==> src/rtl/rtmc_multi_ctrl_if.sv <==
`default_nettype none
// ============================================================================
// rtmc_multi_ctrl_if : register bus between decoder (master) and controller
// Revision 1.0
// ============================================================================
interface rtmc_multi_ctrl_if #(
   parameter int ADDR_W = 8,
   parameter int DATA_W = 16
);
   logic [ADDR_W-1:0] reg_addr;
   logic [DATA_W-1:0] reg_wdat;
   logic              reg_wr;
   logic              reg_rd;
   logic [DATA_W-1:0] reg_rdat;
   logic              reg_ack;

   modport master (
      output reg_addr, reg_wdat, reg_wr, reg_rd,
      input  reg_rdat, reg_ack
   );

   modport slave (
      input  reg_addr, reg_wdat, reg_wr, reg_rd,
      output reg_rdat, reg_ack
   );
endinterface
`default_nettype wire

==> src/rtl/rtmc_multi_ctrl.sv <==
`default_nettype none
// ============================================================================
// rtmc_multi_ctrl : N_CH independent stepper sequencers behind one register bus
// Revision 1.0
// ============================================================================
module rtmc_multi_ctrl #(
   parameter int ADDR_W   = 8,
   parameter int DATA_W   = 16,
   parameter int N_CH     = 2,
   parameter int MC_W     = 4,
   parameter int MC_DEPTH = 8,
   parameter int CNT_W    = 2 * DATA_W
) (
   input  logic                   clk,
   input  logic                   rst,
   rtmc_multi_ctrl_if.slave       bus,
   output logic [N_CH*MC_W-1:0]   mc,
   output logic [N_CH*MC_W-1:0]   mc_oe,
   output logic                   irq
);
   localparam int PG_W  = ADDR_W - 5;
   localparam int IDX_W = (MC_DEPTH > 1) ? $clog2(MC_DEPTH) : 1;
   localparam logic [DATA_W-1:0] C_ID       = DATA_W'(16'h0242);
   localparam logic [DATA_W-1:0] C_UNMAPPED = DATA_W'(16'hEEEE);

   typedef enum logic [0:0] {ST_IDLE = 1'b0, ST_RUN = 1'b1} state_t;

   logic [PG_W-1:0]        w_page;
   logic [4:0]             w_off;
   logic                   w_pg0;
   logic [N_CH-1:0]        w_run_vec, w_done_vec, w_ie_vec, w_ch_hit;
   logic [N_CH*DATA_W-1:0] w_ch_rdat;
   logic [DATA_W-1:0]      w_rdat, r_rdat;
   logic                   r_ack;

   assign w_page = bus.reg_addr[ADDR_W-1:5];
   assign w_off  = bus.reg_addr[4:0];
   assign w_pg0  = (w_page == '0);

   for (genvar c = 0; c < N_CH; c++) begin : g_ch
      localparam logic [PG_W-1:0] C_PAGE = PG_W'(c + 1);

      state_t            r_state, w_state_nxt;
      logic              r_run, r_done, r_ie, r_ss;
      logic              w_run_nxt, w_done_nxt, w_ss_nxt, w_step;
      logic [IDX_W-1:0]  r_idx, w_idx_step;
      logic [3:0]        r_last, r_size;
      logic [MC_W-1:0]   r_oe;
      logic [CNT_W-1:0]  r_delay, r_target, r_pos, r_dcnt, r_rem;
      logic [CNT_W-1:0]  w_dcnt_nxt, w_rem_nxt, w_size_ext;
      logic [MC_W-1:0]   r_tab [MC_DEPTH];
      logic [5:0]        w_s;
      logic              w_wr, w_ctrl_wr, w_run_req, w_done_clr, w_ie_wr, w_pos_clr, w_tab_ok;
      logic [DATA_W-1:0] w_rd_val;
      logic              w_rd_hit;

      assign w_wr       = bus.reg_wr && (w_page == C_PAGE);
      assign w_ctrl_wr  = w_wr && (w_off == 5'd0);
      // Effective RUN bit this cycle: a write of the RUN register takes effect at once
      assign w_run_req  = (bus.reg_wr && w_pg0 && (w_off == 5'd1)) ? bus.reg_wdat[c] : r_run;
      assign w_done_clr = bus.reg_wr && w_pg0 && (w_off == 5'd2) && bus.reg_wdat[c];
      assign w_ie_wr    = bus.reg_wr && w_pg0 && (w_off == 5'd3);
      assign w_pos_clr  = w_wr && ((w_off == 5'd6) || (w_off == 5'd7));
      assign w_tab_ok   = 32'(w_off[3:0]) < MC_DEPTH;
      assign w_size_ext = {{(CNT_W-4){r_size[3]}}, r_size};

      // Signed wrap of idx + step_size into [0, table_last)
      always_comb begin
         w_s        = 6'(r_idx) + {{2{r_size[3]}}, r_size};
         w_idx_step = '0;
         if (r_last == 4'd0)
            w_idx_step = '0;
         else if (w_s[5])
            w_idx_step = IDX_W'(w_s + 6'(r_last));
         else if (w_s[4:0] >= {1'b0, r_last})
            w_idx_step = IDX_W'(w_s - 6'(r_last));
         else
            w_idx_step = IDX_W'(w_s);
      end

      always_comb begin
         w_state_nxt = r_state;
         w_run_nxt   = w_run_req;
         w_done_nxt  = r_done & ~w_done_clr;
         w_dcnt_nxt  = r_dcnt;
         w_rem_nxt   = r_rem;
         w_step      = 1'b0;
         w_ss_nxt    = 1'b0;
         case (r_state)
            ST_IDLE: begin
               if (w_run_req) begin
                  w_state_nxt = ST_RUN;
                  w_dcnt_nxt  = r_delay;
                  w_rem_nxt   = r_target;
               end else begin
                  w_step   = r_ss;
                  w_ss_nxt = w_ctrl_wr && bus.reg_wdat[14];
               end
            end
            ST_RUN: begin
               if (!w_run_req) begin
                  w_state_nxt = ST_IDLE;
               end else if (r_dcnt == '0) begin
                  w_step     = 1'b1;
                  w_dcnt_nxt = r_delay;
                  // rem==0 means an unbounded move
                  if (r_rem != '0) begin
                     w_rem_nxt = r_rem - 1'b1;
                     if (r_rem == CNT_W'(1)) begin
                        w_run_nxt   = 1'b0;
                        w_done_nxt  = 1'b1;
                        w_state_nxt = ST_IDLE;
                     end
                  end
               end else begin
                  w_dcnt_nxt = r_dcnt - 1'b1;
               end
            end
            default: w_state_nxt = ST_IDLE;
         endcase
      end

      always_ff @(posedge clk) begin
         if (rst)
            r_state <= ST_IDLE;
         else
            r_state <= w_state_nxt;
      end

      always_ff @(posedge clk) begin
         if (rst) begin
            r_run    <= 1'b0;
            r_done   <= 1'b0;
            r_ie     <= 1'b0;
            r_ss     <= 1'b0;
            r_idx    <= '0;
            r_pos    <= '0;
            r_dcnt   <= '0;
            r_rem    <= '0;
            r_last   <= '0;
            r_size   <= '0;
            r_oe     <= '0;
            r_delay  <= '0;
            r_target <= '0;
         end else begin
            r_run  <= w_run_nxt;
            r_done <= w_done_nxt;
            r_ss   <= w_ss_nxt;
            r_dcnt <= w_dcnt_nxt;
            r_rem  <= w_rem_nxt;
            if (w_ie_wr)
               r_ie <= bus.reg_wdat[c];
            if (w_step)
               r_idx <= w_idx_step;
            if (w_pos_clr)
               r_pos <= '0;
            else if (w_step)
               r_pos <= r_pos + w_size_ext;
            if (w_wr) begin
               case (w_off)
                  5'd0: begin
                     r_last <= bus.reg_wdat[7:4];
                     r_size <= bus.reg_wdat[3:0];
                  end
                  5'd1: r_oe <= bus.reg_wdat[MC_W-1:0];
                  5'd2: r_delay[CNT_W-1:DATA_W]  <= bus.reg_wdat;
                  5'd3: r_delay[DATA_W-1:0]      <= bus.reg_wdat;
                  5'd4: r_target[CNT_W-1:DATA_W] <= bus.reg_wdat;
                  5'd5: r_target[DATA_W-1:0]     <= bus.reg_wdat;
                  default: ;
               endcase
            end
         end
      end

      always_ff @(posedge clk) begin
         if (w_wr && w_off[4] && w_tab_ok)
            r_tab[w_off[IDX_W-1:0]] <= bus.reg_wdat[MC_W-1:0];
      end

      always_comb begin
         w_rd_hit = 1'b1;
         w_rd_val = '0;
         if (w_off[4]) begin
            w_rd_hit = w_tab_ok;
            w_rd_val = DATA_W'(r_tab[w_off[IDX_W-1:0]]);
         end else begin
            case (w_off[3:0])
               4'd0: w_rd_val = DATA_W'({r_last, r_size});
               4'd1: w_rd_val = DATA_W'(r_oe);
               4'd2: w_rd_val = r_delay[CNT_W-1:DATA_W];
               4'd3: w_rd_val = r_delay[DATA_W-1:0];
               4'd4: w_rd_val = r_target[CNT_W-1:DATA_W];
               4'd5: w_rd_val = r_target[DATA_W-1:0];
               4'd6: w_rd_val = r_pos[CNT_W-1:DATA_W];
               4'd7: w_rd_val = r_pos[DATA_W-1:0];
               4'd8: w_rd_val = DATA_W'({(r_state == ST_RUN), 4'(r_idx)});
               default: w_rd_hit = 1'b0;
            endcase
         end
      end

      assign w_run_vec[c]                   = r_run;
      assign w_done_vec[c]                  = r_done;
      assign w_ie_vec[c]                    = r_ie;
      assign w_ch_hit[c]                    = w_rd_hit;
      assign w_ch_rdat[c*DATA_W +: DATA_W]  = w_rd_val;
      assign mc[c*MC_W +: MC_W]             = r_tab[r_idx];
      assign mc_oe[c*MC_W +: MC_W]          = r_oe;
   end

   always_comb begin
      w_rdat = C_UNMAPPED;
      if (w_pg0) begin
         case (w_off)
            5'd0: w_rdat = C_ID;
            5'd1: w_rdat = DATA_W'(w_run_vec);
            5'd2: w_rdat = DATA_W'(w_done_vec);
            5'd3: w_rdat = DATA_W'(w_ie_vec);
            default: w_rdat = C_UNMAPPED;
         endcase
      end else begin
         for (int c = 0; c < N_CH; c++) begin
            if ((w_page == PG_W'(c + 1)) && w_ch_hit[c])
               w_rdat = w_ch_rdat[c*DATA_W +: DATA_W];
         end
      end
   end

   always_ff @(posedge clk) begin
      if (rst) begin
         r_ack  <= 1'b0;
         r_rdat <= '0;
      end else begin
         r_ack <= bus.reg_wr | bus.reg_rd;
         if (bus.reg_rd)
            r_rdat <= w_rdat;
      end
   end

   assign bus.reg_ack  = r_ack;
   assign bus.reg_rdat = r_rdat;
   assign irq          = |(w_done_vec & w_ie_vec);

endmodule
`default_nettype wire

==> src/flat_wrapper.sv <==
// flat-port wrapper written by rule: the top's interface ports become plain ports
module rtmc_multi_ctrl_flat 
#(
   parameter int ADDR_W   = 8,
   parameter int DATA_W   = 16,
   parameter int N_CH     = 2,
   parameter int MC_W     = 4,
   parameter int MC_DEPTH = 8,
   parameter int CNT_W    = 2 * DATA_W
)
  (clk, rst, mc, mc_oe, irq, bus_reg_addr, bus_reg_wdat, bus_reg_wr, bus_reg_rd, bus_reg_rdat, bus_reg_ack);
  rtmc_multi_ctrl_if #(.ADDR_W(ADDR_W), .DATA_W(DATA_W)) bus_i ();
  input  logic clk;
  input  logic rst;
  output logic [N_CH*MC_W-1:0] mc;
  output logic [N_CH*MC_W-1:0] mc_oe;
  output logic irq;
  input wire logic [$bits(bus_i.reg_addr)-1:0] bus_reg_addr;
  input wire logic [$bits(bus_i.reg_wdat)-1:0] bus_reg_wdat;
  input wire logic [$bits(bus_i.reg_wr)-1:0] bus_reg_wr;
  input wire logic [$bits(bus_i.reg_rd)-1:0] bus_reg_rd;
  output wire logic [$bits(bus_i.reg_rdat)-1:0] bus_reg_rdat;
  output wire logic [$bits(bus_i.reg_ack)-1:0] bus_reg_ack;
  assign bus_i.reg_addr = bus_reg_addr;
  assign bus_i.reg_wdat = bus_reg_wdat;
  assign bus_i.reg_wr = bus_reg_wr;
  assign bus_i.reg_rd = bus_reg_rd;
  assign bus_reg_rdat = bus_i.reg_rdat;
  assign bus_reg_ack = bus_i.reg_ack;
  rtmc_multi_ctrl #(.ADDR_W(ADDR_W), .DATA_W(DATA_W), .N_CH(N_CH), .MC_W(MC_W), .MC_DEPTH(MC_DEPTH), .CNT_W(CNT_W)) u_core (.clk(clk), .rst(rst), .bus(bus_i), .mc(mc), .mc_oe(mc_oe), .irq(irq));
endmodule
==> config.mk <==
export PLATFORM = asap7
export DESIGN_NAME = rtmc_multi_ctrl_flat
export DESIGN_NICKNAME = d
export VERILOG_FILES = /design/src/rtl/rtmc_multi_ctrl_if.sv /design/src/rtl/rtmc_multi_ctrl.sv /design/src/flat_wrapper.sv
export SDC_FILE = /design/constraint.sdc
export NUM_CORES = 1
export LEC_CHECK = 0
export ABC_AREA = 1
export BUFFER_PORTS_ARGS = -buffer_cell BUFx2_ASAP7_75t_R
export CAP_MARGIN = 10
export CORE_AREA = 2 2 38 38.2
export CORNER = TC
export CTS_BUF_LIST = BUFx2_ASAP7_75t_R BUFx4_ASAP7_75t_R BUFx8_ASAP7_75t_R
export DETAILED_ROUTE_END_ITERATION = 10
export DIE_AREA = 0 0 40 40.2
export GPL_TIMING_DRIVEN = 0
export PLACE_DENSITY = 0.56
export SLEW_MARGIN = 20
export SYNTH_ARGS = -nofsm -noshare
export SYNTH_HDL_FRONTEND = slang
export SYNTH_SLANG_ARGS = --single-unit
==> constraint.sdc <==
# times in ps, capacitances in fF
create_clock -name clk -period 410 [get_ports clk]
set_clock_uncertainty 20 [all_clocks]
set_input_delay 61.5 -clock clk [delete_from_list [all_inputs] [get_ports clk]]
set_output_delay 61.5 -clock clk [all_outputs]
set_load 10 [all_outputs]
==> results of run 1 <==
## metal layers
metal	vias up	wire [um]	global-route usage (%)
M7	-	0	0
M6	0	0	0
M5	0	264	1.448
M4	202	1250	2.518
M3	1960	6800	20.44
M2	19907	5445	22.96
M1	13226	-	-
## flip-flops by register name, indices dropped and copies added, names as in the netlist, 6 cells and up, named ones only
name and flops:
u_core.bus.reg_rdat 16, u_core.g_ch.r_tab 64, u_core.g_ch.r_dcnt 64, u_core.g_ch.r_rem 64
u_core.g_ch.r_size 8, u_core.g_ch.r_target 64, u_core.g_ch.r_last 8, u_core.g_ch.r_pos 64
u_core.g_ch.r_oe 8, u_core.g_ch.r_idx 6, u_core.g_ch.r_delay 64
## cell usage in the layout (no fill, tap or decap), types with 8 or more instances in the layout
cell type and n:
INVx1 522, NAND2x1 494, DFFHQNx1 441, NOR2x1 370, AO21x1 354, BUFx2 229, OAI21x1 213, AOI21x1 187
OA211x2 158, AND2x2 148, OA21x2 138, BUFx3 122, XOR2x2 121, AND3x1 97, BUFx8 71, XNOR2x2 66
OR3x1 58, BUFx6f 53, OAI22x1 32, AO32x1 32, AOI22x1 28, NAND2x2 23, NAND3x1 20, INVx2 18
AND2x4 17, AO22x1 15, AND4x1 15, NOR3x1 15, AO221x1 15, NOR2x2 14, FAx1 12, AND5x1 10
INVx3 9, OR4x1 8, BUFx12f 8
## repair_timing
item	CTS	global route
gates cloned	4	9
gates resized for setup	88	104
endpoints found under the hold margin	25	0
hold buffers	11	0
setup buffers	63	56
pin swaps	39	64
setup endpoints to repair	198	185
## stage by stage
| stage | util (%) | worst slack, ps | TNS [ps] | hold WS (ps) |
|---|---|---|---|---|
| final | 38.67 | -35.72 | -299.3 | 8.164 |
| after global routing | 38.67 | -50.22 | -1045 | 1.005 |
| after CTS | 37.89 | -39.61 | -192.8 | 0.8624 |
| after detailed placement | 36.05 | -88.88 | -9728 | 37.74 |
| after global placement | 36.05 | -90.01 | -9445 | 38.40 |
| after floorplan | - | -48.78 | -429.5 | 34.97 |
## where the power goes
part | internal [mW] | switching, mW | total [mW]
Combinational | 0.0758 | 0.153 | 0.230
Sequential | 1.32 | 0.0190 | 1.34
Clock | 0.638 | 0.516 | 1.15
Total | 2.03 | 0.689 | 2.72
## kinds of logic (layout without fill, tap and decap cells)
logic type                 count (synthesis)  count (layout)  share of synthesized area [%]
xor gates and xnor gates                 187             187                          6.649
buffers and inverters                    752            1045                          8.950
AOI/OAI and AO/OA                       1185            1185                          28.59
adders and majority gates                 12              12                         0.5430
DFF                                      445             445                          28.77
and+or+nand+nor                         1305            1306                          26.50
## worst paths after layout
check	to	depth (start not counted)	start	slack [ps]
worst max-delay path	flop	15	u_core.g_ch[0].r_size[0]	-36
worst min-delay path	u_core.g_ch[1].r_size[0]	4	bus_reg_wdat[0]	8
worst min register to register	u_core.g_ch[1].r_dcnt[14]	1	u_core.g_ch[1].r_dcnt[14]	39
worst max register to register	flop	15	u_core.g_ch[0].r_size[0]	-36
## area by class of cell
type | count | area (um2) | share of cell area (%)
inverter | 544 | 24.30 | 4.874
clock inverter | 11 | 0.8748 | 0.1754
timing repair buffer | 195 | 18.15 | 3.640
tap | 333 | 9.710 | 1.947
sequential | 445 | 129.8 | 26.04
buffer | 205 | 18.47 | 3.705
multi-input combinational | 2690 | 283.5 | 56.85
clock buffer | 90 | 13.81 | 2.769
## worst max-delay path, cell delays in order, from the launching register on
cell	delay, ps
DFFHQNx2	67
BUFx3	25
BUFx6f	19
XOR2x2	30
OR2x2	28
FAx1	23
INVx1	19
FAx1	35
NAND2x1	14
AND3x1	18
OR3x1	35
OA21x2	27
OA21x2	17
AOI211x1	18
OAI21x1	16
NOR2x1	16
==> results.toml, run 1 <==
[synth]
ys_seq_elements = 445
synthTopCellsByArea = "DFFHQNx1 (29%), NAND2x1 (9.8%), NOR2x1 (7.3%)"
synth_seq_area_share_pct = 28.77
netlist_area_um2 = 451.1
yosysTopAreaCell = "DFFHQNx1"
ys_warn_count = 1
synth_ff_type = "DFFHQNx1"
synth_top_area_share_pct = 28.77
synth_most_common_cell = "INVx1"
syn_area_per_cell_um2 = 0.1161
yosysUniqueCellTypes = 44
synth_common_cells = "INVx1 (534), NAND2x1 (506), DFFHQNx1 (445), NOR2x1 (374), AO21x1 (355)"
ys_async_sr_fraction_pct = 0
syn_nets = 3926
synthCells = 3886

[placement]
dpl.hpwl_um = 10430
placed_cells = 4274
port_buffers = 55
place_congestion = 0.6197
place_area_um2 = 464.8

[drt]
vias = 35295
initialDrtViolationCount = 683
drt-vias-per-instance = 7.821
first_pass_iters = 7
finalWirelength_um = 13760
final_antenna_net_count = 0
routedWlPerCell_um = 3.049
drc = 0

[floorplan]
rows = 133
core_um2 = 1290
die_y_um = 40.20
die_x_um = 40
ios = 62
dieArea_um2 = 1608
initial_core_util_pct = 34.98

[pwr]
total_power_mw = 2.721
p_leak_nw = 537.4
vdd_drop_max_mv = 2.546
power_density_nw_per_um2 = 5457

[timing]
rsz0062_at_grt = "true"
worst_pin_slew_ps = 201.7
finalHoldViolations = 0
setup_viol = 21
maxSlewHeadroom_pct = 36.96
maxSlewViolCount = 0
fin_crit_sh_pct = 108.7
period_minus_slack_ps = 445.7
fmax_mhz = 2244
setup_slack_ps = -35.72

[setup_path]
worstPathMaxFanout = 4
path_class = "flop to flop"
required_ps = 473
startpoint_type = "flop"
end_kind = "flop"
critPathArrivalTime_ps = 509

[outcome]
status = "finished, violations left"
failed_checks = "setup timing"

[clock_network]
clk_pin_slew_worst_paths_ps = 16
clk_latency_ps = 99
cts_root_buf = "BUFx8"
clock_sinks = 445
cts_tree = "built"
cts_buffers = 57
h-tree-depth = 2
clk_path_buf_depth = 3

[final_layout]
layout.cells.non_filler = 4513
nNetsFinal = 4178
area_growth_pct = 10.54
fill_cells = 6641
drive_above_1_share_pct = 29.55
final_area_um2 = 498.6
num_antenna_cells = 0

[run]
cap_violations = 0

[hold_path]
hold_class = "input pin to flop"

[global_route]
gr-total-overflow = 0
grt_usage_pct = 9.811
grt_max_degree = 17
grt_pass1_wl_um = 19320
grt_pass1_vias = 30191
Power figures use the tool's default switching activity.
==> inputs of run 2 (changes only) <==
- CELL_PAD_IN_SITES_DETAIL_PLACEMENT: unset -> 1
- CELL_PAD_IN_SITES_GLOBAL_PLACEMENT: unset -> 1
- PLACE_DENSITY: 0.56 -> 0.64
- clock period: 410 -> 440 ps (I/O delays scaled with it)
==> results.toml, run 2 (same netlist as run 1, synthesis figures left out) <==
[outcome]
status = "finished, violations left"
failed_checks = "setup timing"

[setup_path]
cp_slowest_cell = "DFFHQNx2"
end_kind = "flop"
worst_r2r_path_depth = 14
required_ps = 504
path_depth = 14
path_class = "flop to flop"
critPathBufInv = 3
crit_family = "simple AND/OR/NAND/NOR gates"
cpMostUsedCell = "FAx1"
critPathMaxStageDelay_ps = 71
rrSetupSlack_ps = -21
startpoint_type = "flop"
critPathArrivalTime_ps = 524
worstPathMaxFanout = 4
crit_chain = "NOR2x1 > FAx1 > INVx1 > FAx1 > INVx1 > FAx1 > NAND2x1 > AND3x1 > OR3x1 > INVx2 > OA21x2 > AOI211x1 > OAI21x1 > NOR2x1"

[final_layout]
mostFrequentLayoutCells = "INVx1 (527), NAND2x1 (504), DFFHQNx1 (440)"
area_growth_pct = 8.330
nNetsFinal = 4125
drive_above_1_share_pct = 28.32
final_area_um2 = 488.6
final_common_cell = "INVx1"
num_antenna_cells = 0

[drt]
vias = 35266
drt-vias-per-instance = 7.898
routedWlPerCell_um = 3.284
final_antenna_net_count = 0
route.m3.wl_um = 7193
wl_m2_um = 5864
wl_m4_um = 1231
first_pass_iters = 5
finalWirelength_um = 14660
drc = 0
initialDrtViolationCount = 646
top_layer = "M6"

[timing]
setup_viol = 6
maxSlewViolCount = 0
finalHoldViolations = 0
period_minus_slack_ps = 460.5
rsz0062_at_grt = "true"
fin_crit_sh_pct = 104.7
maxSlewHeadroom_pct = 34.80
worst_pin_slew_ps = 208.7
setup_slack_ps = -20.50
fmax_mhz = 2172

[placement]
dpl.hpwl_um = 11420
port_buffers = 55
place_area_um2 = 464.8
pre_cts_ws_ps = -63.17
place_congestion = 0.6509

[run]
cap_violations = 0

[global_route]
grt_max_degree = 18
grt_pass1_wl_um = 20380
gr-total-overflow = 0
grt_usage_pct = 10.49
grt_pass1_vias = 31031

[floorplan]
die_y_um = 40.20
die_x_um = 40
rows = 133
dieArea_um2 = 1608
core_um2 = 1290
initial_core_util_pct = 34.98
ios = 62

[clock_network]
cts_buffers = 61
clk_path_buf_depth = 3
clk_latency_ps = 102
clk_pin_slew_worst_paths_ps = 17
cts_tree = "built"
cts_root_buf = "BUFx8"
h-tree-depth = 2
clock_sinks = 445

[hold_path]
hold_class = "input pin to flop"
hold-path-cell-count = 4

[pwr]
p_leak_nw = 509.7
vdd_drop_max_mv = 2.699
total_power_mw = 2.530
power_density_nw_per_um2 = 5177
-- run 2: cell types whose count changed in the layout (fill, tap and decap cells not counted), moves of 8 or more --
| cell | previous run | this run |
|---|---|---|
| BUFx6f | 53 | 19 |
| BUFx2 | 229 | 237 |
| BUFx3 | 122 | 94 |
| NAND2x2 | 23 | 13 |
| NAND2x1 | 494 | 504 |
| AND2x2 | 148 | 164 |
| INVx2 | 18 | 28 |
| AND2x4 | 17 | 1 |
-- run 2: final cells by class --
type	instances	area, um2
Fill cell	8086	800.9
Multi-Input combinational cell	2690	281.6
Sequential cell	445	129.8
Inverter	544	24.10
Buffer	207	17.04
Clock buffer	86	13.11
Timing Repair Buffer	136	11.39
Tap cell	333	9.710
Clock inverter	24	1.852
-- run 2: routing by layer --
layer  vias to the layer above  global-route usage, %
M1                       13127                      -
M2                       20217                  24.04
M3                        1673                  21.95
M4                         239                  2.875
M5                          10                  1.783
M6                           0                      0
M7                           -                      0
-- run 2: power by group --
group,switching (mW),internal (mW)
logic,0.143,0.0688
registers,0.0175,1.23
clock network,0.499,0.572
-- run 2: worst paths after layout --
check / from / to
max: u_core.g_ch[0].r_size[0] / u_core.g_ch[0].r_idx[2]
min: bus_reg_wdat[14] / u_core.g_ch[1].r_ss
max reg2reg: u_core.g_ch[0].r_size[0] / u_core.g_ch[0].r_idx[2]
min reg2reg: u_core.g_ch[0].r_dcnt[0] / u_core.g_ch[0].r_dcnt[0]
-- run 2: worst min-delay path, cell delays in order --
cell	delay (ps)
BUFx2	15
BUFx2	21
BUFx2	25
AND4x1	18
-- run 2: metrics by stage --
stage	setup TNS (ps)	hold slack, ps	utilization, %	std cells
after floorplan	-94.32	34.97	-	3886
after global placement	-4159	38.35	36.05	4274
after detailed placement	-4394	38.67	36.05	4274
after CTS	-91.13	2.110	37.54	4424
after global routing	-176.1	4.504	37.89	4465
final	-87.11	12.11	37.89	4465
-- run 2: timing repair --
item	CTS	global route
endpoints found under the hold margin	25	0
gates cloned	0	4
pin swaps	10	19
resized for setup	36	27
endpoints found under the setup margin	123	145
setup buffers	30	38
hold buffers	10	0
